The PDK used here is ASAP7 with modified .lib files: the timing, capacitance and power values were changed, while the .lef, .gds and wire RC files are unchanged. All results below are for the modified .lib, and differ from what the original PDK gives.

## config.mk

```make
export PLATFORM = asap7
export DESIGN_NAME = alu_issue_queue
export DESIGN_NICKNAME = d
export VERILOG_FILES = /design/src/rtl/alu_pkg.sv /design/src/rtl/alu_req_fifo.sv /design/src/rtl/alu_issue_queue.sv
export SDC_FILE = /design/constraint.sdc
export NUM_CORES = 1
export LEC_CHECK = 0
export CORE_MARGIN = 1
export CORE_UTILIZATION = 40
export CORNER = TC
export DETAILED_ROUTE_END_ITERATION = 7
export DONT_BUFFER_PORTS = 1
export PLACE_DENSITY_LB_ADDON = 0.25
export SYNTH_ARGS = -nofsm -noshare
export SYNTH_HDL_FRONTEND = slang
export SYNTH_HIERARCHICAL = 1
export SYNTH_MINIMUM_KEEP_SIZE = 0
export SYNTH_SLANG_ARGS = --single-unit
export TC_NLDM_LIB_FILES = /design/modified/asap7sc7p5t_AO_RVT_TT_nldm_211120.lib /design/modified/asap7sc7p5t_INVBUF_RVT_TT_nldm_220122.lib /design/modified/asap7sc7p5t_OA_RVT_TT_nldm_211120.lib /design/modified/asap7sc7p5t_SIMPLE_RVT_TT_nldm_211120.lib /design/modified/asap7sc7p5t_SEQ_RVT_TT_nldm_220123.lib
```

## constraint.sdc

```tcl
# times in ps, capacitances in fF
create_clock -name clk -period 370 [get_ports clk]
set_clock_uncertainty 20 [all_clocks]
set_input_delay 18.5 -clock clk [delete_from_list [all_inputs] [get_ports clk]]
set_output_delay 18.5 -clock clk [all_outputs]
set_load 5 [all_outputs]
```

## src/rtl/alu_pkg.sv

```systemverilog
// Shared definitions for the ALU request path: opcode constants, legality check
// and the issue-sequencer state encoding.
package alu_pkg;

    localparam logic [2:0] OP_AND = 3'b000;
    localparam logic [2:0] OP_OR  = 3'b001;
    localparam logic [2:0] OP_ADD = 3'b010;
    localparam logic [2:0] OP_SUB = 3'b110;
    localparam logic [2:0] OP_SLT = 3'b111;

    typedef enum logic [1:0] {
        IDLE = 2'd0,
        EXEC = 2'd1,
        DONE = 2'd2
    } state_t;

    function automatic logic is_legal_op(input logic [2:0] op);
        case (op)
            OP_AND, OP_OR, OP_ADD, OP_SUB, OP_SLT: is_legal_op = 1'b1;
            default:                               is_legal_op = 1'b0;
        endcase
    endfunction

endpackage

```

## src/rtl/alu_req_fifo.sv

```systemverilog
// Synchronous FIFO of packed {opcode, a, b} requests; head entry is visible
// combinationally on pop_data.
module alu_req_fifo #(
    parameter int unsigned WIDTH = 16,
    parameter int unsigned DEPTH = 4
) (
    input  logic                 clk,
    input  logic                 rst_n,
    input  logic                 push,
    input  logic [3+2*WIDTH-1:0] push_data,
    input  logic                 pop,
    output logic [3+2*WIDTH-1:0] pop_data,
    output logic                 full,
    output logic                 empty
);

    localparam int unsigned AW = $clog2(DEPTH);
    localparam int unsigned CW = AW + 1;
    localparam int unsigned EW = 3 + 2*WIDTH;

    logic [EW-1:0] mem [DEPTH];
    logic [AW-1:0] wr_ptr;
    logic [AW-1:0] rd_ptr;
    logic [CW-1:0] count;
    logic          do_push;
    logic          do_pop;

    assign full     = (count == CW'(DEPTH));
    assign empty    = (count == '0);
    assign do_push  = push & ~full;
    assign do_pop   = pop & ~empty;
    assign pop_data = mem[rd_ptr];

    // Storage needs no reset; only pointers and occupancy define validity.
    always_ff @(posedge clk) begin
        if (do_push) mem[wr_ptr] <= push_data;
    end

    always_ff @(posedge clk or negedge rst_n) begin
        if (!rst_n) begin
            wr_ptr <= '0;
            rd_ptr <= '0;
            count  <= '0;
        end else begin
            if (do_push) wr_ptr <= wr_ptr + 1'b1;
            if (do_pop)  rd_ptr <= rd_ptr + 1'b1;
            case ({do_push, do_pop})
                2'b10:   count <= count + 1'b1;
                2'b01:   count <= count - 1'b1;
                default: count <= count;
            endcase
        end
    end

endmodule

```

## src/rtl/alu_issue_queue.sv

```systemverilog
// Queues ALU requests, issues them one at a time on registered alu_* lines and
// holds each captured result on a valid/ready output port.
module alu_issue_queue
    import alu_pkg::*;
#(
    parameter int unsigned WIDTH = 16,
    parameter int unsigned DEPTH = 4
) (
    input  logic             clk,
    input  logic             rst_n,
    input  logic             in_valid,
    output logic             in_ready,
    input  logic [2:0]       in_opcode,
    input  logic [WIDTH-1:0] in_a,
    input  logic [WIDTH-1:0] in_b,
    output logic [WIDTH-1:0] alu_a,
    output logic [WIDTH-1:0] alu_b,
    output logic [2:0]       alu_opcode,
    input  logic [WIDTH-1:0] alu_f,
    output logic             out_valid,
    input  logic             out_ready,
    output logic [WIDTH-1:0] out_result,
    output logic             out_zero,
    output logic             out_err,
    output logic [2:0]       out_opcode
);

    localparam int unsigned EW = 3 + 2*WIDTH;

    state_t           state;
    logic             push;
    logic             pop;
    logic             full;
    logic             empty;
    logic [EW-1:0]    head;
    logic [2:0]       head_op;
    logic [WIDTH-1:0] head_a;
    logic [WIDTH-1:0] head_b;
    logic [WIDTH-1:0] result_next;

    assign in_ready = ~full;
    assign push     = in_valid & in_ready;
    assign pop      = ~empty & ((state == IDLE) | ((state == DONE) & out_ready));
    assign {head_op, head_a, head_b} = head;

    // Illegal opcodes never forward whatever the ALU drives for them.
    assign result_next = is_legal_op(alu_opcode) ? alu_f : '0;

    alu_req_fifo #(
        .WIDTH(WIDTH),
        .DEPTH(DEPTH)
    ) u_fifo (
        .clk      (clk),
        .rst_n    (rst_n),
        .push     (push),
        .push_data({in_opcode, in_a, in_b}),
        .pop      (pop),
        .pop_data (head),
        .full     (full),
        .empty    (empty)
    );

    always_ff @(posedge clk or negedge rst_n) begin
        if (!rst_n) begin
            state      <= IDLE;
            alu_a      <= '0;
            alu_b      <= '0;
            alu_opcode <= '0;
            out_valid  <= 1'b0;
            out_result <= '0;
            out_zero   <= 1'b0;
            out_err    <= 1'b0;
            out_opcode <= '0;
        end else begin
            case (state)
                IDLE: begin
                    if (pop) begin
                        alu_a      <= head_a;
                        alu_b      <= head_b;
                        alu_opcode <= head_op;
                        state      <= EXEC;
                    end
                end
                EXEC: begin
                    out_result <= result_next;
                    out_zero   <= (result_next == '0);
                    out_err    <= ~is_legal_op(alu_opcode);
                    out_opcode <= alu_opcode;
                    out_valid  <= 1'b1;
                    state      <= DONE;
                end
                DONE: begin
                    if (out_ready) begin
                        out_valid <= 1'b0;
                        if (pop) begin
                            alu_a      <= head_a;
                            alu_b      <= head_b;
                            alu_opcode <= head_op;
                            state      <= EXEC;
                        end else begin
                            state <= IDLE;
                        end
                    end
                end
                default: state <= IDLE;
            endcase
        end
    end

endmodule
```

## asap7_excerpts/config.mk

```make
# From asap7/config.mk (excerpt)
# The design's config.mk overrides what is set with ?=.
export DONT_USE_CELLS          = *x1p*_ASAP7* *xp*_ASAP7*
export DONT_USE_CELLS          += SDF* ICG*
export IO_PLACER_H             ?= M4
export IO_PLACER_V             ?= M5
export MIN_ROUTING_LAYER       ?= M2
export MIN_CLK_ROUTING_LAYER   ?= M4
export MAX_ROUTING_LAYER       ?= M7
```

## asap7_excerpts/tech.lef

```lef
# From asap7/lef/asap7_tech_1x_201209.lef (excerpt)
LAYER M2
  TYPE ROUTING ;
  DIRECTION HORIZONTAL ;
  WIDTH 0.018 ;
  PITCH 0.045 0.036 ;
END M2
LAYER M3
  TYPE ROUTING ;
  DIRECTION VERTICAL ;
  PITCH 0.036 ;
  WIDTH 0.018 ;
END M3
LAYER M4
  TYPE ROUTING ;
  DIRECTION HORIZONTAL ;
  PITCH 0.048 ;
  WIDTH 0.024 ;
END M4
LAYER M5
  TYPE ROUTING ;
  DIRECTION VERTICAL ;
  PITCH 0.048 ;
  WIDTH 0.024 ;
END M5
LAYER M6
  TYPE ROUTING ;
  DIRECTION HORIZONTAL ;
  PITCH 0.064 ;
  WIDTH 0.032 ;
END M6
LAYER M7
  TYPE ROUTING ;
  DIRECTION VERTICAL ;
  PITCH 0.064 ;
  WIDTH 0.032 ;
  TYPE ROUTING ;
  DIRECTION VERTICAL ;
END M7
# From asap7/lef/asap7sc7p5t_28_R_1x_220121a.lef (excerpt)
SITE asap7sc7p5t
  CLASS CORE ;
  SIZE 0.054 BY 0.270 ;
END asap7sc7p5t
```

## asap7_excerpts/setRC.tcl

```tcl
# From asap7/setRC.tcl (excerpt)
# Resistance in kohm and capacitance in fF, per um of wire. Final timing uses extracted values instead.
set_layer_rc -layer M2 -resistance 4.62311E-02 -capacitance 1.84542E-01
set_layer_rc -layer M3 -resistance 3.63251E-02 -capacitance 1.53955E-01
set_layer_rc -layer M4 -resistance 2.03083E-02 -capacitance 1.89434E-01
set_layer_rc -layer M5 -resistance 1.93005E-02 -capacitance 1.71593E-01
set_layer_rc -layer M6 -resistance 1.18619E-02 -capacitance 1.76146E-01
set_layer_rc -layer M7 -resistance 1.25311E-02 -capacitance 1.47030E-01
set_wire_rc -signal -resistance 3.23151E-02 -capacitance 1.73323E-01
set_wire_rc -clock -resistance 5.13971E-02 -capacitance 1.44549E-01
```

## asap7_excerpts/modified/cells.lib

```liberty
/* modified .lib (not the original values) */
/* An excerpt, not the whole library; the values are the modified ones that the flow read. It holds,
   for a selection of cell families, the type with the most instances after synthesis of the first
   run. Some cells of the worst setup path after synthesis of the first run are included. Delay
   tables are given for some arcs of that path, cut to the rows and columns near its slews and
   loads. Of an arc's conditions, only those that set its delay on the path are kept. Further tables
   are examples, with their first few index points only. All files have the units and conditions of
   the first. Everything else is left out. */
/* /design/modified/asap7sc7p5t_AO_RVT_TT_nldm_211120.lib (modified) */
library (asap7sc7p5t_AO_RVT_TT_nldm_211120) {
  delay_model : table_lookup;
  capacitive_load_unit (1,ff);
  leakage_power_unit : "1pW";
  time_unit : "1ps";
  voltage_unit : "1V";
  nom_voltage : 0.7;
  lu_table_template (delay_template_7x7_x1) {
    variable_1 : input_net_transition;
    variable_2 : total_output_net_capacitance;
  }
  power_lut_template (power_template_7x7_x1) {
    variable_1 : input_transition_time;
    variable_2 : total_output_net_capacitance;
  }
  cell (AO21x1_ASAP7_75t_R) {
    area : 0.08748;
    leakage_power () {
      value : 144.386;
    }
    pin (Y) {
      direction : output;
      function : "(A1 * A2) + (B)";
      timing () {
        related_pin : "A2";
        timing_sense : positive_unate;
        timing_type : combinational;
        cell_rise (delay_template_7x7_x1) {
          index_1 ("20, 40, 80");
          index_2 ("0.72, 1.44, 2.88");
          values ( \
            "21.2231, 24.5057, 30.5382", \
            "25.2341, 28.6033, 34.7902", \
            "30.7877, 34.2057, 40.339" \
          );
        }
      }
      internal_power () {
        related_pin : "B";
        when : "(!A1 * !A2)";
        rise_power (power_template_7x7_x1) {
          index_1 ("5, 10");
          index_2 ("0.72, 1.44");
          values ( \
            "0.165758, 0.172407", \
            "0.158936, 0.165209" \
          );
        }
      }
    }
    pin (A1) {
      direction : input;
      capacitance : 0.845158;
      rise_capacitance : 0.845158;
      fall_capacitance : 0.832168;
    }
    pin (A2) {
      direction : input;
      capacitance : 0.86643;
      rise_capacitance : 0.86643;
      fall_capacitance : 0.865807;
    }
    pin (B) {
      direction : input;
      capacitance : 0.86752;
      rise_capacitance : 0.858055;
      fall_capacitance : 0.86752;
    }
  }
}
/* /design/modified/asap7sc7p5t_INVBUF_RVT_TT_nldm_220122.lib (modified) */
library (asap7sc7p5t_INVBUF_RVT_TT_nldm_211120) {
  lu_table_template (delay_template_7x7_x1) {
    variable_1 : input_net_transition;
    variable_2 : total_output_net_capacitance;
  }
  cell (BUFx2_ASAP7_75t_R) {
    area : 0.0729;
    leakage_power () {
      value : 92.7697;
    }
    pin (Y) {
      direction : output;
      function : "A";
      timing () {
        related_pin : "A";
        timing_sense : positive_unate;
        timing_type : combinational;
        cell_rise (delay_template_7x7_x1) {
          index_1 ("10, 20");
          index_2 ("5.76, 11.52");
          values ( \
            "34.6247, 48.6638", \
            "38.4728, 52.5087" \
          );
        }
      }
    }
    pin (A) {
      direction : input;
      capacitance : 0.646478;
      rise_capacitance : 0.646478;
      fall_capacitance : 0.646418;
    }
  }
  cell (INVx1_ASAP7_75t_R) {
    area : 0.04374;
    leakage_power () {
      value : 64.9717;
    }
    pin (Y) {
      direction : output;
      function : "!A";
      timing () {
        related_pin : "A";
        timing_sense : negative_unate;
        timing_type : combinational;
        cell_rise (delay_template_7x7_x1) {
          index_1 ("5, 10, 20, 40");
          index_2 ("2.88, 5.76, 11.52");
          values ( \
            "15.887, 27.5151, 50.6849", \
            "17.6592, 29.3128, 52.4703", \
            "21.5879, 33.1067, 56.1426", \
            "28.8008, 40.7611, 63.7633" \
          );
        }
      }
    }
    pin (A) {
      direction : input;
      capacitance : 0.68812;
      rise_capacitance : 0.68812;
      fall_capacitance : 0.687808;
    }
  }
}
/* /design/modified/asap7sc7p5t_OA_RVT_TT_nldm_211120.lib (modified) */
library (asap7sc7p5t_OA_RVT_TT_nldm_211120) {
  lu_table_template (delay_template_7x7_x1) {
    variable_1 : input_net_transition;
    variable_2 : total_output_net_capacitance;
  }
  cell (OA211x2_ASAP7_75t_R) {
    area : 0.11664;
    leakage_power () {
      value : 202.811;
    }
    pin (Y) {
      direction : output;
      function : "(A1 * B * C) + (A2 * B * C)";
      timing () {
        related_pin : "B";
        timing_sense : positive_unate;
        timing_type : combinational;
        when : "(A1 * !A2 * C)";
        cell_rise (delay_template_7x7_x1) {
          index_1 ("10, 20, 40");
          index_2 ("1.44, 2.88, 5.76");
          values ( \
            "28.1596, 32.3016, 39.224", \
            "30.5514, 34.6914, 41.607", \
            "35.2752, 39.3389, 46.2939" \
          );
        }
      }
    }
    pin (A1) {
      direction : input;
      capacitance : 0.53202;
      rise_capacitance : 0.526604;
      fall_capacitance : 0.53202;
    }
    pin (A2) {
      direction : input;
      capacitance : 0.56343;
      rise_capacitance : 0.56315;
      fall_capacitance : 0.56343;
    }
    pin (B) {
      direction : input;
      capacitance : 0.429255;
      rise_capacitance : 0.429255;
      fall_capacitance : 0.422428;
    }
    pin (C) {
      direction : input;
      capacitance : 0.440855;
      rise_capacitance : 0.440855;
      fall_capacitance : 0.431483;
    }
  }
}
/* /design/modified/asap7sc7p5t_SIMPLE_RVT_TT_nldm_211120.lib (modified) */
library (asap7sc7p5t_SIMPLE_RVT_TT_nldm_211120) {
  lu_table_template (delay_template_7x7_x1) {
    variable_1 : input_net_transition;
    variable_2 : total_output_net_capacitance;
  }
  power_lut_template (power_template_7x7_x1) {
    variable_1 : input_transition_time;
    variable_2 : total_output_net_capacitance;
  }
  cell (AND2x2_ASAP7_75t_R) {
    area : 0.08748;
    pin (Y) {
      direction : output;
      function : "(A * B)";
      timing () {
        related_pin : "B";
        timing_sense : positive_unate;
        timing_type : combinational;
        cell_rise (delay_template_7x7_x1) {
          index_1 ("10, 20, 40, 80");
          index_2 ("1.44, 2.88, 5.76");
          values ( \
            "24.6191, 28.8375, 36.1739", \
            "28.1854, 32.3726, 39.7309", \
            "34.1472, 38.4367, 45.8797", \
            "42.0326, 46.3689, 53.8688" \
          );
        }
      }
    }
    pin (A) {
      direction : input;
      capacitance : 0.512326;
      rise_capacitance : 0.512326;
      fall_capacitance : 0.498309;
    }
    pin (B) {
      direction : input;
      capacitance : 0.557901;
      rise_capacitance : 0.557586;
      fall_capacitance : 0.557901;
    }
  }
  cell (AND3x1_ASAP7_75t_R) {
    area : 0.08748;
    leakage_power () {
      value : 116.882;
    }
    pin (Y) {
      direction : output;
      function : "(A * B * C)";
    }
    pin (A) {
      direction : input;
      capacitance : 0.62514;
      rise_capacitance : 0.624448;
      fall_capacitance : 0.62514;
    }
    pin (B) {
      direction : input;
      capacitance : 0.586196;
      rise_capacitance : 0.586196;
      fall_capacitance : 0.573567;
    }
    pin (C) {
      direction : input;
      capacitance : 0.585427;
      rise_capacitance : 0.585427;
      fall_capacitance : 0.571634;
    }
  }
  cell (NAND2x1_ASAP7_75t_R) {
    area : 0.08748;
    leakage_power () {
      value : 109.483;
    }
    pin (Y) {
      direction : output;
      function : "(!A) + (!B)";
    }
    pin (A) {
      direction : input;
      capacitance : 1.02979;
      rise_capacitance : 1.02979;
      fall_capacitance : 0.99213;
    }
    pin (B) {
      direction : input;
      capacitance : 1.02994;
      rise_capacitance : 1.0284;
      fall_capacitance : 1.02994;
    }
  }
  cell (NAND2x2_ASAP7_75t_R) {
    area : 0.1458;
    pin (Y) {
      direction : output;
      function : "(!A) + (!B)";
      timing () {
        related_pin : "B";
        timing_sense : negative_unate;
        timing_type : combinational;
        cell_rise (delay_template_7x7_x1) {
          index_1 ("10, 20");
          index_2 ("1.44, 2.88, 5.76");
          values ( \
            "7.6183, 9.87582, 14.2246", \
            "9.95359, 12.5203, 16.873" \
          );
        }
      }
    }
    pin (A) {
      direction : input;
      capacitance : 1.99893;
      rise_capacitance : 1.99893;
      fall_capacitance : 1.92144;
    }
    pin (B) {
      direction : input;
      capacitance : 2.1211;
      rise_capacitance : 2.11967;
      fall_capacitance : 2.1211;
    }
  }
  cell (NOR2x1_ASAP7_75t_R) {
    area : 0.08748;
    leakage_power () {
      value : 60.7265;
    }
    pin (Y) {
      direction : output;
      function : "(!A * !B)";
      timing () {
        related_pin : "B";
        timing_sense : negative_unate;
        timing_type : combinational;
        cell_fall (delay_template_7x7_x1) {
          index_1 ("20, 40, 80");
          index_2 ("0.72, 1.44");
          values ( \
            "8.76158, 11.1256", \
            "11.4587, 14.6808", \
            "15.1413, 19.4704" \
          );
        }
      }
      internal_power () {
        related_pin : "B";
        rise_power (power_template_7x7_x1) {
          index_1 ("5, 10, 20");
          index_2 ("0.72, 1.44, 2.88");
          values ( \
            "0.296505, 0.302316, 0.306492", \
            "0.287105, 0.296046, 0.298527", \
            "0.280651, 0.285415, 0.290709" \
          );
        }
      }
    }
    pin (A) {
      direction : input;
      capacitance : 1.04141;
      rise_capacitance : 1.00229;
      fall_capacitance : 1.04141;
    }
    pin (B) {
      direction : input;
      capacitance : 1.05787;
      rise_capacitance : 1.05787;
      fall_capacitance : 1.0553;
    }
  }
  cell (OR3x1_ASAP7_75t_R) {
    area : 0.08748;
    leakage_power () {
      value : 124.471;
    }
    pin (Y) {
      direction : output;
      function : "(A) + (B) + (C)";
      timing () {
        related_pin : "A";
        timing_sense : positive_unate;
        timing_type : combinational;
        cell_rise (delay_template_7x7_x1) {
          index_1 ("5, 10");
          index_2 ("0.72, 1.44");
          values ( \
            "12.6395, 15.5467", \
            "14.2314, 17.1332" \
          );
        }
      }
    }
    pin (A) {
      direction : input;
      capacitance : 0.615169;
      rise_capacitance : 0.615169;
      fall_capacitance : 0.612988;
    }
    pin (B) {
      direction : input;
      capacitance : 0.575184;
      rise_capacitance : 0.563413;
      fall_capacitance : 0.575184;
    }
    pin (C) {
      direction : input;
      capacitance : 0.575482;
      rise_capacitance : 0.562612;
      fall_capacitance : 0.575482;
    }
  }
  cell (TIEHIx1_ASAP7_75t_R) {
    area : 0.04374;
    leakage_power () {
      value : 0.622551;
    }
    pin (H) {
      direction : output;
      function : "1";
    }
  }
  cell (XNOR2x2_ASAP7_75t_R) {
    area : 0.16038;
    leakage_power () {
      value : 307.498;
    }
    pin (Y) {
      direction : output;
      function : "(A * B) + (!A * !B)";
      timing () {
        related_pin : "A";
        timing_sense : positive_unate;
        timing_type : combinational;
        when : "B";
        cell_rise (delay_template_7x7_x1) {
          index_1 ("5, 10");
          index_2 ("1.44, 2.88, 5.76");
          values ( \
            "26.5895, 31.0768, 38.7831", \
            "27.9914, 32.4782, 40.1859" \
          );
        }
      }
    }
    pin (A) {
      direction : input;
      capacitance : 1.12828;
      rise_capacitance : 1.12334;
      fall_capacitance : 1.12828;
    }
    pin (B) {
      direction : input;
      capacitance : 1.0908;
      rise_capacitance : 1.0908;
      fall_capacitance : 0.969493;
    }
  }
}
/* /design/modified/asap7sc7p5t_SEQ_RVT_TT_nldm_220123.lib (modified) */
library (asap7sc7p5t_SEQ_RVT_TT_nldm_220123) {
  lu_table_template (delay_template_7x7) {
    variable_1 : input_net_transition;
    variable_2 : total_output_net_capacitance;
  }
  power_lut_template (passive_power_template_7x1) {
    variable_1 : input_transition_time;
  }
  cell (DFFASRHQNx1_ASAP7_75t_R) {
    area : 0.37908;
    pin (QN) {
      direction : output;
      function : "IQN";
      timing () {
        related_pin : "CLK";
        timing_sense : non_unate;
        timing_type : rising_edge;
        cell_fall (delay_template_7x7) {
          index_1 ("5, 10");
          index_2 ("0.72, 1.44, 2.88");
          values ( \
            "46.0383, 51.157, 59.1502", \
            "47.5445, 52.675, 60.672" \
          );
        }
      }
    }
    pin (CLK) {
      direction : input;
      capacitance : 0.675833;
      rise_capacitance : 0.675833;
      fall_capacitance : 0.6732;
    }
    pin (D) {
      direction : input;
      capacitance : 0.820051;
      rise_capacitance : 0.820051;
      fall_capacitance : 0.815782;
    }
    pin (RESETN) {
      direction : input;
      capacitance : 1.08009;
      rise_capacitance : 1.08009;
      fall_capacitance : 1.07649;
    }
    pin (SETN) {
      direction : input;
      capacitance : 1.576;
      rise_capacitance : 1.57277;
      fall_capacitance : 1.576;
    }
    ff (IQN,IQNN) {
      clear : "!SETN";
      clocked_on : "CLK";
      next_state : "!D";
      preset : "!RESETN";
    }
  }
  cell (DFFHQNx1_ASAP7_75t_R) {
    area : 0.2916;
    leakage_power () {
      value : 183.79;
    }
    pin (QN) {
      direction : output;
      function : "IQN";
    }
    pin (CLK) {
      direction : input;
      capacitance : 0.693115;
      rise_capacitance : 0.692722;
      fall_capacitance : 0.693115;
      internal_power () {
        when : "(!D * !QN)";
        fall_power (passive_power_template_7x1) {
          index_1 ("5, 10, 20");
          values ( \
            "0.860756, 0.855608, 0.846759" \
          );
        }
      }
    }
    pin (D) {
      direction : input;
      capacitance : 0.81588;
      rise_capacitance : 0.81588;
      fall_capacitance : 0.811331;
    }
    ff (IQN,IQNN) {
      clocked_on : "CLK";
      next_state : "!D";
    }
  }
}
```

# results with the modified .lib
# --- Word-level counts from Yosys, hierarchy flattened ---
# Memories as Yosys holds them, arrays and structs flattened.
# Index checks and enable logic that the tools add are counted.
op_classes:
  n_addsub: 4
  n_bitwise: 9
  n_reduce_logical: 11
  mux: 21
  eq_ne: 11
op_table:
  columns: ["cell", "count"]
  rows:
  - ["$mux W16", 5]
  - ["$pmux W16 S2", 2]
  - ["$logic_not A16 Y1", 1]
  - ["$pmux W3 S2", 2]
  - ["$eq A3 B3 Y1 const B", 3]
  - ["$logic_not A3 Y1", 2]
  - ["$mux W1", 6]
  - ["$mux W3", 2]
  - ["$pmux W2 S3", 1]
  - ["$reduce_and A2 Y1", 3]
  - ["$reduce_bool A2 Y1", 3]
  - ["$and A1 B1 Y1", 5]
  - ["$reduce_or A5 Y1", 1]
  - ["$add A2 B1 Y2 const B", 2]
  - ["$eq A2 B1 Y1 const B", 2]
  - ["$eq A2 B2 Y1 const B", 2]
  - ["$mux W2", 2]
  - ["$add A3 B1 Y3 const B", 1]
  - ["$eq A3 B1 Y1 const B", 1]
  - ["$eq A3 B2 Y1 const B", 1]
  - ["$not A1 Y1", 3]
  - ["$sub A3 B1 Y3 const B", 1]
  - ["$logic_not A2 Y1", 1]
  - ["$ne A2 B1 Y1 const B", 1]
  - ["3 further kinds", 3]
word_totals:
  inputBits: 55
  output_inout_bits: 58
  elab_cells: 69
  ff_bits: 66
  n_memories: 1
  mem_bits_rw: 140
memory_table:
  columns: ["name", "depth", "word_bits", "rd", "rd_clocked_by_memory_dff", "write_ports", "line", "rtl"]
  rows:
  - ["u_fifo.mem", 4, 35, 1, 0, 1, "alu_req_fifo.sv:21", "logic [EW-1:0] mem [DEPTH];"]

# --- Longest topological paths before layout ---
# Gate-level depths: netlist of the first run.
depth:
  ltp_word: 7
  mapped_depth: 11
  ltp_nobuf: 8

# --- Cells and area by module ---
# The synthesis of the first run kept the hierarchy.
modules_own_cells:
  columns: ["mod", "instances", "area_per_inst_um2", "cells_each", "seq_area_each_um2"]
  rows:
  - ["alu_req_fifo", 1, 97.365, 770, 43.478]
  - ["alu_issue_queue", 1, 40.008, 261, 22.366]

# --- Least setup slack after synthesis of the first run ---
# OpenSTA, ideal clock, no wires.
synth_timing:
  path_type: "register to register"
  startpoint: "register u_fifo.count[0]"
  endpoint: "memory u_fifo/mem[0][0] in the netlist's numbering"
  period_less_slack_ps: 366.6
  stages_incl_launch_ff: 11
  arrival_ps: 328.6
  path_buffers: 3
  slack_ps: 3.4
  setup_time_ps: 18.0
  t_required_ps: 332.0
  cell_sequence: "DFFASRHQNx1 BUFx6f NAND2x2 NOR2x1 INVx1 AND2x2 AND2x2 OA211x2 BUFx4f BUFx2 AO21x1"
synth_via:
  elab_chain_len: 6
synth_rtl:
  columns: ["element", "line", "rtl"]
  rows:
  - ["start: declaration", "alu_req_fifo.sv:24", "logic [CW-1:0] count;"]
  - ["start signal: assignment", "alu_req_fifo.sv:48", "2'b10: count <= count + 1'b1;"]
  - ["start signal: assignment", "alu_req_fifo.sv:49", "2'b01: count <= count - 1'b1;"]
  - ["start signal: assignment", "alu_req_fifo.sv:50", "default: count <= count;"]
  - ["$eq A3 B3 Y1", "alu_req_fifo.sv:28", "assign full = (count == CW'(DEPTH));"]
  - ["via full", "alu_issue_queue.sv:33", "logic full;"]
  - ["$not A1 Y1", "alu_issue_queue.sv:41", "assign in_ready = ~full;"]
  - ["via in_ready", "alu_issue_queue.sv:12", "output logic in_ready,"]
  - ["$and A1 B1 Y1", "alu_issue_queue.sv:42", "assign push = in_valid & in_ready;"]
  - ["via push", "alu_issue_queue.sv:31", "logic push;"]
  - ["$and A1 B1 Y1", "alu_req_fifo.sv:30", "assign do_push = push & ~full;"]
  - ["$mux W1", "alu_req_fifo.sv:36", "if (do_push) mem[wr_ptr] <= push_data;"]
  - ["$mux W1 (implied by the code)", "alu_req_fifo.sv:36", null]
  - ["end: declaration", "alu_req_fifo.sv:21", null]
# The timed path passes the listed nets, and every way through them passes these cells.

# --- Final worst setup path of the first run ---
layout_timing:
  startpoint: "register u_fifo.count[1]"
  endpoint: "memory u_fifo/mem[2][13] in the netlist's numbering"
layout_via:
  elab_chain_len: 6
layout_rtl:
  columns: ["element", "line"]
  rows:
  - ["$eq A3 B3 Y1", "alu_req_fifo.sv:28"]
  - ["via full", "alu_issue_queue.sv:33"]
  - ["$not A1 Y1", "alu_issue_queue.sv:41"]
  - ["$and A1 B1 Y1", "alu_issue_queue.sv:42"]
  - ["via push", "alu_issue_queue.sv:31"]
  - ["$and A1 B1 Y1", "alu_req_fifo.sv:30"]
  - ["$mux W1", "alu_req_fifo.sv:36"]
  - ["$mux W1 (implied by the code)", "alu_req_fifo.sv:36"]
# The timed path passes the listed nets, and every way through them passes these cells.

# --- Cells and area after synthesis of the first run, for the excerpt's cell types ---
synth_cells_by_type:
  columns: ["lib_cell", "count", "area_um2"]
  rows:
  - ["AO21x1", 184, 16.096]
  - ["NOR2x1", 144, 12.597]
  - ["DFFHQNx1", 140, 40.824]
  - ["INVx1", 133, 5.817]
  - ["NAND2x1", 89, 7.786]
  - ["DFFASRHQNx1", 66, 25.019]
  - ["OA211x2", 40, 4.666]
  - ["AND3x1", 40, 3.499]
  - ["BUFx2", 32, 2.333]
  - ["OR3x1", 5, 0.437]
  - ["XNOR2x2", 4, 0.642]
  - ["AND2x2", 4, 0.350]
  - ["NAND2x2", 2, 0.292]
  - ["TIEHIx1", 2, 0.087]
  - ["other types (20)", 146, 16.927]
  - ["total", 1031, 137.373]

# --- Cell delays on the worst setup path before layout of the first run ---
# OpenSTA, ideal clock, no wires.
synth_launch:
  path_type: "register to register"
  launch_clock_arrival_ps: 0.0
synth_arcs:
  columns: ["lib_cell", "arc", "edge_in_out", "input_transition_ps", "load_fF", "arc_delay_ps", "out_arrival_ps"]
  rows:
  - ["DFFASRHQNx1", "CLK->QN", "rise->fall", 0.0, 1.46, 49.7, 49.7]
  - ["BUFx6f", "A->Y", "fall->fall", 24.5, 6.97, 31.3, 81.0]
  - ["NAND2x2", "B->Y", "fall->rise", 15.8, 3.95, 13.0, 94.0]
  - ["NOR2x1", "B->Y", "rise->fall", 24.6, 0.69, 9.3, 103.3]
  - ["INVx1", "A->Y", "fall->rise", 11.0, 5.56, 28.9, 132.2]
  - ["AND2x2", "B->Y", "rise->rise", 51.8, 3.33, 41.9, 174.1]
  - ["AND2x2", "B->Y", "rise->rise", 24.3, 0.86, 27.8, 201.9]
  - ["OA211x2", "B->Y", "rise->rise", 11.9, 1.22, 28.0, 229.9]
  - ["BUFx4f", "A->Y", "rise->rise", 13.7, 4.99, 26.6, 256.5]
  - ["BUFx2", "A->Y", "rise->rise", 18.4, 8.66, 44.9, 301.4]
  - ["AO21x1", "A2->Y", "rise->rise", 50.6, 0.82, 27.2, 328.6]
synth_path_end:
  arrival_ps: 328.6
  t_required_ps: 332.0
  slack_ps: 3.4

# results with the modified .lib
==> results of run 1 <==
==> how the worst min path moves through the flow <==
stage,start,to,slack [ps],cells past startpoint
2_1_floorplan,rst_n,alu_a[0]$_DFFE_PN0P_,-20,0
3_3_place_gp,rst_n,alu_a[9]$_DFFE_PN0P_,-18,0
3_5_place_dp,rst_n,alu_a[9]$_DFFE_PN0P_,-16,0
4_1_cts,out_ready,out_valid$_DFFE_PN0P_,-123,2
5_1_grt,rst_n,alu_opcode[0]$_DFFE_PN0P_,-4,6
6_report,rst_n,out_opcode[2]$_DFFE_PN0P_,-5,6
==> critical path: stages (launching register included) <==
cell	delay [ps]
DFFASRHQNx1	66
NAND2x2	21
NOR2x1	9
INVx1	14
AND2x2	32
AND2x2	28
OA211x2	53
BUFx6f	49
NOR2x1	14
AO21x1	24
==> registers in the layout (all words and copies together) (netlist names) <==
signal / flops
u_fifo/mem: 140
alu_a: 16
alu_b: 16
out_result: 16
alu_opcode: 3
out_opcode: 3
u_fifo/count: 3
state: 2
u_fifo/rd_ptr: 2
u_fifo/wr_ptr: 2
out_err: 1
out_valid: 1
out_zero: 1
==> cell families after synthesis <==
group,Yosys count,share of synthesized area
other,2,0.0006368
XOR/XNOR,5,0.005837
flip-flops,206,0.4793
AO/OA/AOI/OAI,316,0.2260
AND/OR/NAND/NOR,293,0.1907
buffers and inverters,209,0.09754
==> placed cells by master (no fill, tap or decap), types with 4 or more instances in the layout <==
cell type,count
NAND2x1,89
AND3x1,40
BUFx5,4
BUFx2,364
INVx3,6
DFFASRHQNx1,66
XNOR2x2,4
BUFx8,26
TIEHIx1,66
DFFHQNx1,140
OA211x2,40
BUFx6f,19
NOR2x1,144
AND2x2,4
OA21x2,40
OAI22x1,16
AO21x1,184
BUFx3,17
AO21x2,32
INVx1,136
OR3x1,5
==> metal layers <==
metal  global-route usage  vias up
M1                      -     4099
M2                 0.1903     5394
M3                 0.1525      488
M4                0.01639       83
M5                0.01907        0
M6                      0        0
M7                      0        -
==> power by group through the flow <==
| stage | clock network, mW | registers [mW] | logic, mW |
|---|---|---|---|
| 2_1_floorplan | 0 | 2.11 | 2.45 |
| 3_3_place_gp | 0 | 2.14 | 2.44 |
| 3_5_place_dp | 0 | 2.14 | 2.45 |
| 4_1_cts | 0.926 | 2.10 | 2.63 |
| 5_1_grt | 0.949 | 2.12 | 2.84 |
| 6_report | 0.918 | 2.10 | 2.73 |
==> cell type report <==
type / count / area, µm² / area share
Tie cell: 66 / 2.887 / 0.01659
Multi-Input combinational cell: 614 / 58.04 / 0.3335
Clock inverter: 9 / 0.5249 / 0.003016
Inverter: 137 / 6.124 / 0.03519
Sequential cell: 206 / 65.84 / 0.3784
Tap cell: 136 / 3.966 / 0.02279
Timing Repair Buffer: 394 / 30.30 / 0.1741
Clock buffer: 41 / 6.342 / 0.03644
==> what timing repair did <==
action | in CTS | in global routing
hold buffers | 251 | 113
endpoints found under the hold margin | 268 | 133
setup buffers | 0 | 0
==> impl_metrics.env, run 1 <==
export IMPL_htree_levels=1
export IMPL_synth_seq_cells=206
export IMPL_violations="hold timing"
export IMPL_area_growth_pct=26.68
export IMPL_fin_total_pwr_mw=5.753
export IMPL_dp_hpwl_mm=1.708
export IMPL_grt_pass1_wl_mm=4.398
export IMPL_drc=0
export IMPL_synth_area_um2=137.4
export IMPL_yosysUniqueCellTypes=34
export IMPL_synthArstFlopShare=0.3204
export IMPL_num_rows=68
export IMPL_chipWidth_um=20.53
export IMPL_wl_per_cell_um=1.820
export IMPL_ant_nets=0
export IMPL_p_switching_mw=1.763
export IMPL_end_kind="register"
export IMPL_die_area_um2=421.5
export IMPL_routed_wl_m3_mm=1.420
export IMPL_finalHoldViolCount=2
export IMPL_cp_max_fo=18
export IMPL_clk_latency_ps=132
export IMPL_fin_crit_sh=0.9480
export IMPL_cts_tree="done"
export IMPL_ios=113
export IMPL_place_congestion=0.5466
export IMPL_synthFlopType="DFFHQNx1"
export IMPL_r2r_start="u_fifo/count[1]$_DFFE_PN0P_"
export IMPL_num_vias=10060
export IMPL_fmax_ghz=2.851
export IMPL_die_h_um=20.53
export IMPL_timing_rr_end="u_fifo/mem[2][13]$_DFFE_PP_"
export IMPL_synth_cells=1031
export IMPL_clk_path_buf_depth=3
export IMPL_m2_length_mm=1.184
export IMPL_finalSetupViolations=0
export IMPL_drtIter0Drc=166
export IMPL_grt_usage=0.07748
export IMPL_wirelength_mm=2.918
export IMPL_endpoint="u_fifo/mem[2][13]$_DFFE_PP_"
export IMPL_layout_nets=1501
export IMPL_core_um2=339.1
export IMPL_port_buffers=0
export IMPL_top_layer="M5"
export IMPL_yosys_area_top_type_share=0.2972
export IMPL_finish_utilization=0.5132
export IMPL_fin_hold_ws_ps=-5.082
export IMPL_synth_top_cell_by_area="DFFHQNx1"
export IMPL_cts_root_buf="BUFx4"
export IMPL_grt_pass1_vias=8897
export IMPL_leakagePower_nw=119.3
export IMPL_grt_overflow=0
export IMPL_seq_power_share=0.365
export IMPL_clock_sinks=206
export IMPL_firstDrtPassIters=4
export IMPL_start_kind="register"
export IMPL_start_util=0.4051
export IMPL_synth_most_common_cell="AO21x1"
export IMPL_fillers=1693
export IMPL_clk_pin_slew_worst_paths_ps=23
export IMPL_tns_ps=0
export IMPL_drv_cap=0
export IMPL_p_comb_frac=0.475
export IMPL_design_area_um2=174.0
export IMPL_p_clk_frac=0.160
export IMPL_ys_seq_area_frac=0.4793
export IMPL_dp_cells=1189
export IMPL_crit_type="register to register"
export IMPL_status="finished, violations left"
export IMPL_hp_class="input pin to asynchronous set/reset pin"
export IMPL_r2r_slack_ps=19
export IMPL_pre_cts_ws_ps=29.60
export IMPL_switching_share=0.3065
export IMPL_grt_max_degree=67
export IMPL_num_antenna_cells=0
export IMPL_dpl_cell_area_um2=140.4
export IMPL_route_m4_wl_um=227
export IMPL_ys_warn_count=33
export IMPL_pwr_density_cell_nw_per_um2=33060
export IMPL_syn_avg_cell_area_um2=0.1332
export IMPL_critPathLaunch="u_fifo/count[1]$_DFFE_PN0P_"
export IMPL_relSlewSlack=0.3718
export IMPL_rsz0062_at_grt="no"
export IMPL_vias_per_cell=6.278
export IMPL_irDropWorstVdd_mv=8.910
export IMPL_rr_worst_depth=9
export IMPL_worstMarginPinSlew_ps=201.0
export IMPL_finalNonFillerCells=1603
export IMPL_drive_gt1_frac=0.3899
export IMPL_cp_arrival_ps=450
export IMPL_post_route_min_period_ps=350.7
export IMPL_slew_violations=0
export IMPL_synthTopCellsByCount="AO21x1 (184), NOR2x1 (144), DFFHQNx1 (140), INVx1 (133), NAND2x1 (89)"
export IMPL_required_ps=469
export IMPL_cts_buffers=27
export IMPL_internal_power_mw=3.990
export IMPL_layout_setup_ws_ps=19.25
export IMPL_ys_top_cells_by_area="DFFHQNx1 (30%), DFFASRHQNx1 (18%), AO21x1 (12%)"
(Power assumes the default switching activity.)
==> inputs of run 2 (changes only) <==
--- a/config.mk
+++ b/config.mk
@@ -5,6 +5,7 @@
 export SDC_FILE = /design/constraint.sdc
 export NUM_CORES = 1
 export LEC_CHECK = 0
+export CORE_ASPECT_RATIO = 0.8
 export CORE_MARGIN = 1
 export CORE_UTILIZATION = 40
 export CORNER = TC
# results with the modified .lib
==> impl_metrics.env, run 2 (synthesized netlist as in run 1, its figures left out) <==
export IMPL_area_growth_pct=25.91
export IMPL_vias_per_cell=6.473
export IMPL_fillers=1704
export IMPL_clk_pin_slew_worst_paths_ps=22
export IMPL_chipWidth_um=22.72
export IMPL_regMostFlops="u_fifo/mem"
export IMPL_largest_register_ffs=140
export IMPL_clk_path_buf_depth=3
export IMPL_path_common_cell="NOR2x1"
export IMPL_place_congestion=0.5206
export IMPL_layout_nets=1482
export IMPL_cts_tree="done"
export IMPL_fin_crit_sh=0.9334
export IMPL_dp_hpwl_mm=1.618
export IMPL_rsz0062_at_grt="no"
export IMPL_irDropWorstVdd_mv=10.48
export IMPL_grt_usage=0.07769
export IMPL_port_buffers=0
export IMPL_grt_pass1_vias=8936
export IMPL_grt_max_degree=73
export IMPL_clk_latency_ps=130
export IMPL_drtIter0Drc=219
export IMPL_final_cell_mix="BUFx2 (355), AO21x1 (184), NOR2x1 (144), DFFHQNx1 (140), INVx1 (136)"
export IMPL_final_common_cell="BUFx2"
export IMPL_crit_buf_inv=3
export IMPL_leakagePower_nw=118.7
export IMPL_drv_cap=0
export IMPL_finalSetupViolations=0
export IMPL_num_vias=10150
export IMPL_cts_setup_buffers=0
export IMPL_start_kind="register"
export IMPL_drive_gt1_frac=0.3811
export IMPL_multi_input_area_um2=58.04
export IMPL_holdBufCountCts=246
export IMPL_tns_ps=0
export IMPL_wl_per_cell_um=1.892
export IMPL_crit_type="register to register"
export IMPL_slew_violations=0
export IMPL_fin_hold_ws_ps=10.08
export IMPL_clock_sinks=206
export IMPL_wirelength_mm=2.966
export IMPL_die_h_um=18.58
export IMPL_cts_root_buf="BUFx4"
export IMPL_core_um2=340.6
export IMPL_required_ps=471
export IMPL_critPathSlowestCell="DFFASRHQNx1"
export IMPL_fmax_ghz=2.896
export IMPL_post_route_min_period_ps=345.3
export IMPL_start_util=0.4033
export IMPL_ios=113
export IMPL_end_kind="register"
export IMPL_slowest_delay_ps=64
export IMPL_pwr_density_cell_nw_per_um2=33310
export IMPL_path_cells="NAND2x2 > NOR2x1 > INVx1 > AND2x2 > OA211x2 > BUFx6f > NOR2x1 > AO21x1 > BUFx2"
export IMPL_htree_levels=1
export IMPL_regArea_um2=65.84
export IMPL_num_antenna_cells=0
export IMPL_status="finished, final reports clean"
export IMPL_cp_max_fo=14
export IMPL_die_area_um2=422.0
export IMPL_finalHoldViolCount=0
export IMPL_relSlewSlack=0.2643
export IMPL_firstDrtPassIters=3
export IMPL_hp_class="input pin to register"
export IMPL_drc=0
export IMPL_grt_pass1_wl_mm=4.348
export IMPL_cp_arrival_ps=446
export IMPL_grt_overflow=0
export IMPL_critPathTopFamily="compound AO/OA/AOI/OAI gates"
export IMPL_num_rows=61
export IMPL_worstMarginPinSlew_ps=235.4
export IMPL_ant_nets=0
export IMPL_cts_buffers=26
-- run 2: layout make-up --
type / instances / share of cell area
Clock inverter: 4 / 0.001012
Tie cell: 66 / 0.01669
Timing Repair Buffer: 376 / 0.1710
Inverter: 137 / 0.03540
Sequential cell: 206 / 0.3807
Tap cell: 122 / 0.02057
Multi-Input combinational cell: 614 / 0.3356
Clock buffer: 43 / 0.03903
-- run 2: worst paths after layout --
kind / from / to / slack, ps / cells after the start
max: u_fifo/count[1]$_DFFE_PN0P_ / u_fifo/mem[3][20]$_DFFE_PP_ / 25 / 9
min: in_valid / u_fifo/count[1]$_DFFE_PN0P_ / 10 / 8
max reg2reg: u_fifo/count[1]$_DFFE_PN0P_ / u_fifo/mem[3][20]$_DFFE_PP_ / 25 / 9
min reg2reg: u_fifo/mem[1][3]$_DFFE_PP_ / u_fifo/mem[1][3]$_DFFE_PP_ / 44 / 2
max in group asynchronous: rst_n / alu_a[13]$_DFFE_PN0P_ / 223 / 7
min in group asynchronous: rst_n / out_result[9]$_DFFE_PN0P_ / 16 / 7
-- run 2: stage by stage --
stage | util | std cells | setup slack (ps) | area [µm²] | power (mW)
after CTS | 0.4849 | 1461 | 26.57 | 165.2 | 5.656
final | 0.5078 | 1568 | 24.66 | 173.0 | 5.761
after detailed placement | 0.4113 | 1168 | 39.18 | 140.1 | 4.617
after global placement | 0.4113 | 1168 | 40.73 | 140.1 | 4.611
after floorplan | - | 1095 | 3.423 | 140.2 | 4.560
after global routing | 0.5078 | 1568 | 13.29 | 173.0 | 5.917
-- run 2: power breakdown --
| group | internal [mW] | total (mW) | switching [mW] | leakage (nW) |
|---|---|---|---|---|
| Combinational | 1.53 | 2.72 | 1.18 | 77.6 |
| Sequential | 1.84 | 2.10 | 0.255 | 34.7 |
| Clock | 0.638 | 0.946 | 0.308 | 6.37 |
-- run 2: worst register-to-register path, stage by stage, from the launching register on --
cell and delay (ps):
DFFASRHQNx1 64, NAND2x2 20, NOR2x1 10, INVx1 12, AND2x2 33, OA211x2 64, BUFx6f 51, NOR2x1 18
AO21x1 23, BUFx2 24
-- run 2: per-layer routing --
metal	track usage	wire length (µm)	part of all wire
M5	0.01951	144	0.049
M7	0	0	0
M6	0	0	0
M2	0.1903	1207	0.41
M4	0.02012	219	0.074
M3	0.1511	1395	0.47
==> inputs of run 3 (changes only) <==
--- a/config.mk
+++ b/config.mk
@@ -7,7 +7,7 @@
 export LEC_CHECK = 0
 export CORE_ASPECT_RATIO = 0.8
 export CORE_MARGIN = 1
-export CORE_UTILIZATION = 40
+export CORE_UTILIZATION = 31
 export CORNER = TC
 export DETAILED_ROUTE_END_ITERATION = 7
 export DONT_BUFFER_PORTS = 1
# results with the modified .lib
==> impl_metrics.env, run 3 (synthesized netlist as in run 1, its figures left out) <==
export IMPL_clk_latency_ps=111
export IMPL_tns_ps=0
export IMPL_ios=113
export IMPL_drive_gt1_frac=0.3534
export IMPL_grt_pass1_wl_mm=4.539
export IMPL_slew_violations=0
export IMPL_largest_register_ffs=140
export IMPL_pwr_density_cell_nw_per_um2=33750
export IMPL_cp_max_fo=38
export IMPL_area_growth_pct=22.96
export IMPL_fin_hold_ws_ps=3.051
export IMPL_num_antenna_cells=0
export IMPL_crit_buf_inv=2
export IMPL_clock_sinks=206
export IMPL_num_vias=9679
export IMPL_num_rows=69
export IMPL_worstMarginPinSlew_ps=237.9
export IMPL_firstDrtPassIters=4
export IMPL_critPathTopFamily="simple AND/OR/NAND/NOR gates"
export IMPL_chipWidth_um=25.54
export IMPL_start_util=0.3139
export IMPL_dp_hpwl_mm=1.831
export IMPL_finalHoldViolCount=0
export IMPL_cts_buffers=14
export IMPL_post_route_min_period_ps=356.8
export IMPL_wl_per_cell_um=1.975
export IMPL_drc=0
export IMPL_start_kind="register"
export IMPL_hp_class="input pin to register"
export IMPL_status="finished, final reports clean"
export IMPL_fmax_ghz=2.802
export IMPL_clk_pin_slew_worst_paths_ps=26
export IMPL_finalSetupViolations=0
export IMPL_regMostFlops="u_fifo/mem"
export IMPL_die_h_um=20.83
export IMPL_end_kind="register"
export IMPL_fillers=2176
export IMPL_grt_pass1_vias=8736
export IMPL_irDropWorstVdd_mv=7.207
export IMPL_crit_type="register to register"
export IMPL_fin_crit_sh=0.9644
export IMPL_finish_utilization=0.3860
export IMPL_path_cells="BUFx3 > AND3x1 > NOR3x2 > BUFx6f > NOR2x1 > AO21x1"
export IMPL_core_um2=437.6
export IMPL_leakagePower_nw=116.2
export IMPL_final_common_cell="BUFx2"
export IMPL_rsz0062_at_grt="no"
export IMPL_final_cell_mix="BUFx2 (297), AO21x1 (184), NOR2x1 (144), DFFHQNx1 (140), INVx1 (132)"
export IMPL_grt_overflow=0
export IMPL_htree_levels=1
export IMPL_drtIter0Drc=269
export IMPL_vias_per_cell=6.385
export IMPL_regArea_um2=65.84
export IMPL_die_area_um2=531.8
export IMPL_clk_path_buf_depth=3
export IMPL_grt_max_degree=67
export IMPL_port_buffers=0
export IMPL_place_congestion=0.5417
export IMPL_wirelength_mm=2.994
export IMPL_slowest_delay_ps=64
export IMPL_relSlewSlack=0.2567
export IMPL_drv_cap=0
export IMPL_required_ps=437
export IMPL_ant_nets=0
export IMPL_cts_tree="done"
export IMPL_layout_nets=1425
export IMPL_cts_root_buf="BUFx8"
export IMPL_grt_usage=0.06594
export IMPL_cp_arrival_ps=424
export IMPL_multi_input_area_um2=58.04
export IMPL_critPathSlowestCell="DFFASRHQNx1"
==> run 3: cell types whose count changed in the layout (fill, tap and decap cells not counted), sizes merged <==
cell     change
BUF         -69
CKINVDC      +3
INV          -2
==> run 3: routing by layer <==
metal	vias up	global-route usage	routed length, µm
M3	369	0.1310	1390
M4	83	0.01565	174
M1	3933	-	-
M5	2	0.01093	80
M2	5292	0.1633	1348
M7	-	0	0
M6	0	0	0
==> run 3: per-stage QoR <==
stage               power, mW  instances  area, µm²  setup slack [ps]
finish                  5.701       1516      168.9             13.17
global route            5.860       1516      168.9             2.998
CTS                     5.669       1459      164.7             8.960
detailed placement      4.603       1191      140.4             25.26
global placement        4.595       1191      140.4             30.54
floorplan               4.560       1095      140.2             3.423
==> run 3: path summary, 6_finish.rpt <==
check                                                   to  depth (start not counted)  slack (ps)                        start
worst max-delay path                 alu_b[15]$_DFFE_PN0P_                          6          13  u_fifo/count[0]$_DFFE_PN0P_
worst min-delay path             out_result[0]$_DFFE_PN0P_                          7           3                     alu_f[0]
worst max register to register       alu_b[15]$_DFFE_PN0P_                          6          13  u_fifo/count[0]$_DFFE_PN0P_
worst min register to register  u_fifo/mem[1][2]$_DFFE_PP_                          2          43   u_fifo/mem[1][2]$_DFFE_PP_
max in group asynchronous            alu_b[12]$_DFFE_PN0P_                          6         231                        rst_n
min in group asynchronous        out_result[2]$_DFFE_PN0P_                          6           9                        rst_n
==> run 3: worst register-to-register path: cells and delay by family (launching register included) <==
family                 cells  stage delay, ps
buffers and inverters      2              87
and+or+nand+nor            3             143
DFF                        1              64
AOI/OAI and AO/OA          1              20
==> run 3: cell type report <==
| type | instances | share of cell area |
|---|---|---|
| Clock buffer | 19 | 0.02978 |
| Timing Repair Buffer | 331 | 0.1520 |
| Multi-Input combinational cell | 614 | 0.3436 |
| Tap cell | 138 | 0.02382 |
| Clock inverter | 5 | 0.007596 |
| Sequential cell | 206 | 0.3898 |
| Tie cell | 66 | 0.01709 |
| Inverter | 137 | 0.03625 |
==> run 3: what timing repair did <==
action / 4_1_cts / 5_1_grt
setup endpoints to repair: 0 / 5
hold buffers: 244 / 55
endpoints found under the hold margin: 268 / 73
setup buffers: 0 / 2
==> run 3: power by group <==
group / internal [mW] / leakage, nW / switching [mW]
clock network: 0.540 / 6.46 / 0.331
logic: 1.53 / 75.1 / 1.19
registers: 1.84 / 34.7 / 0.259
total: 3.92 / 116 / 1.78
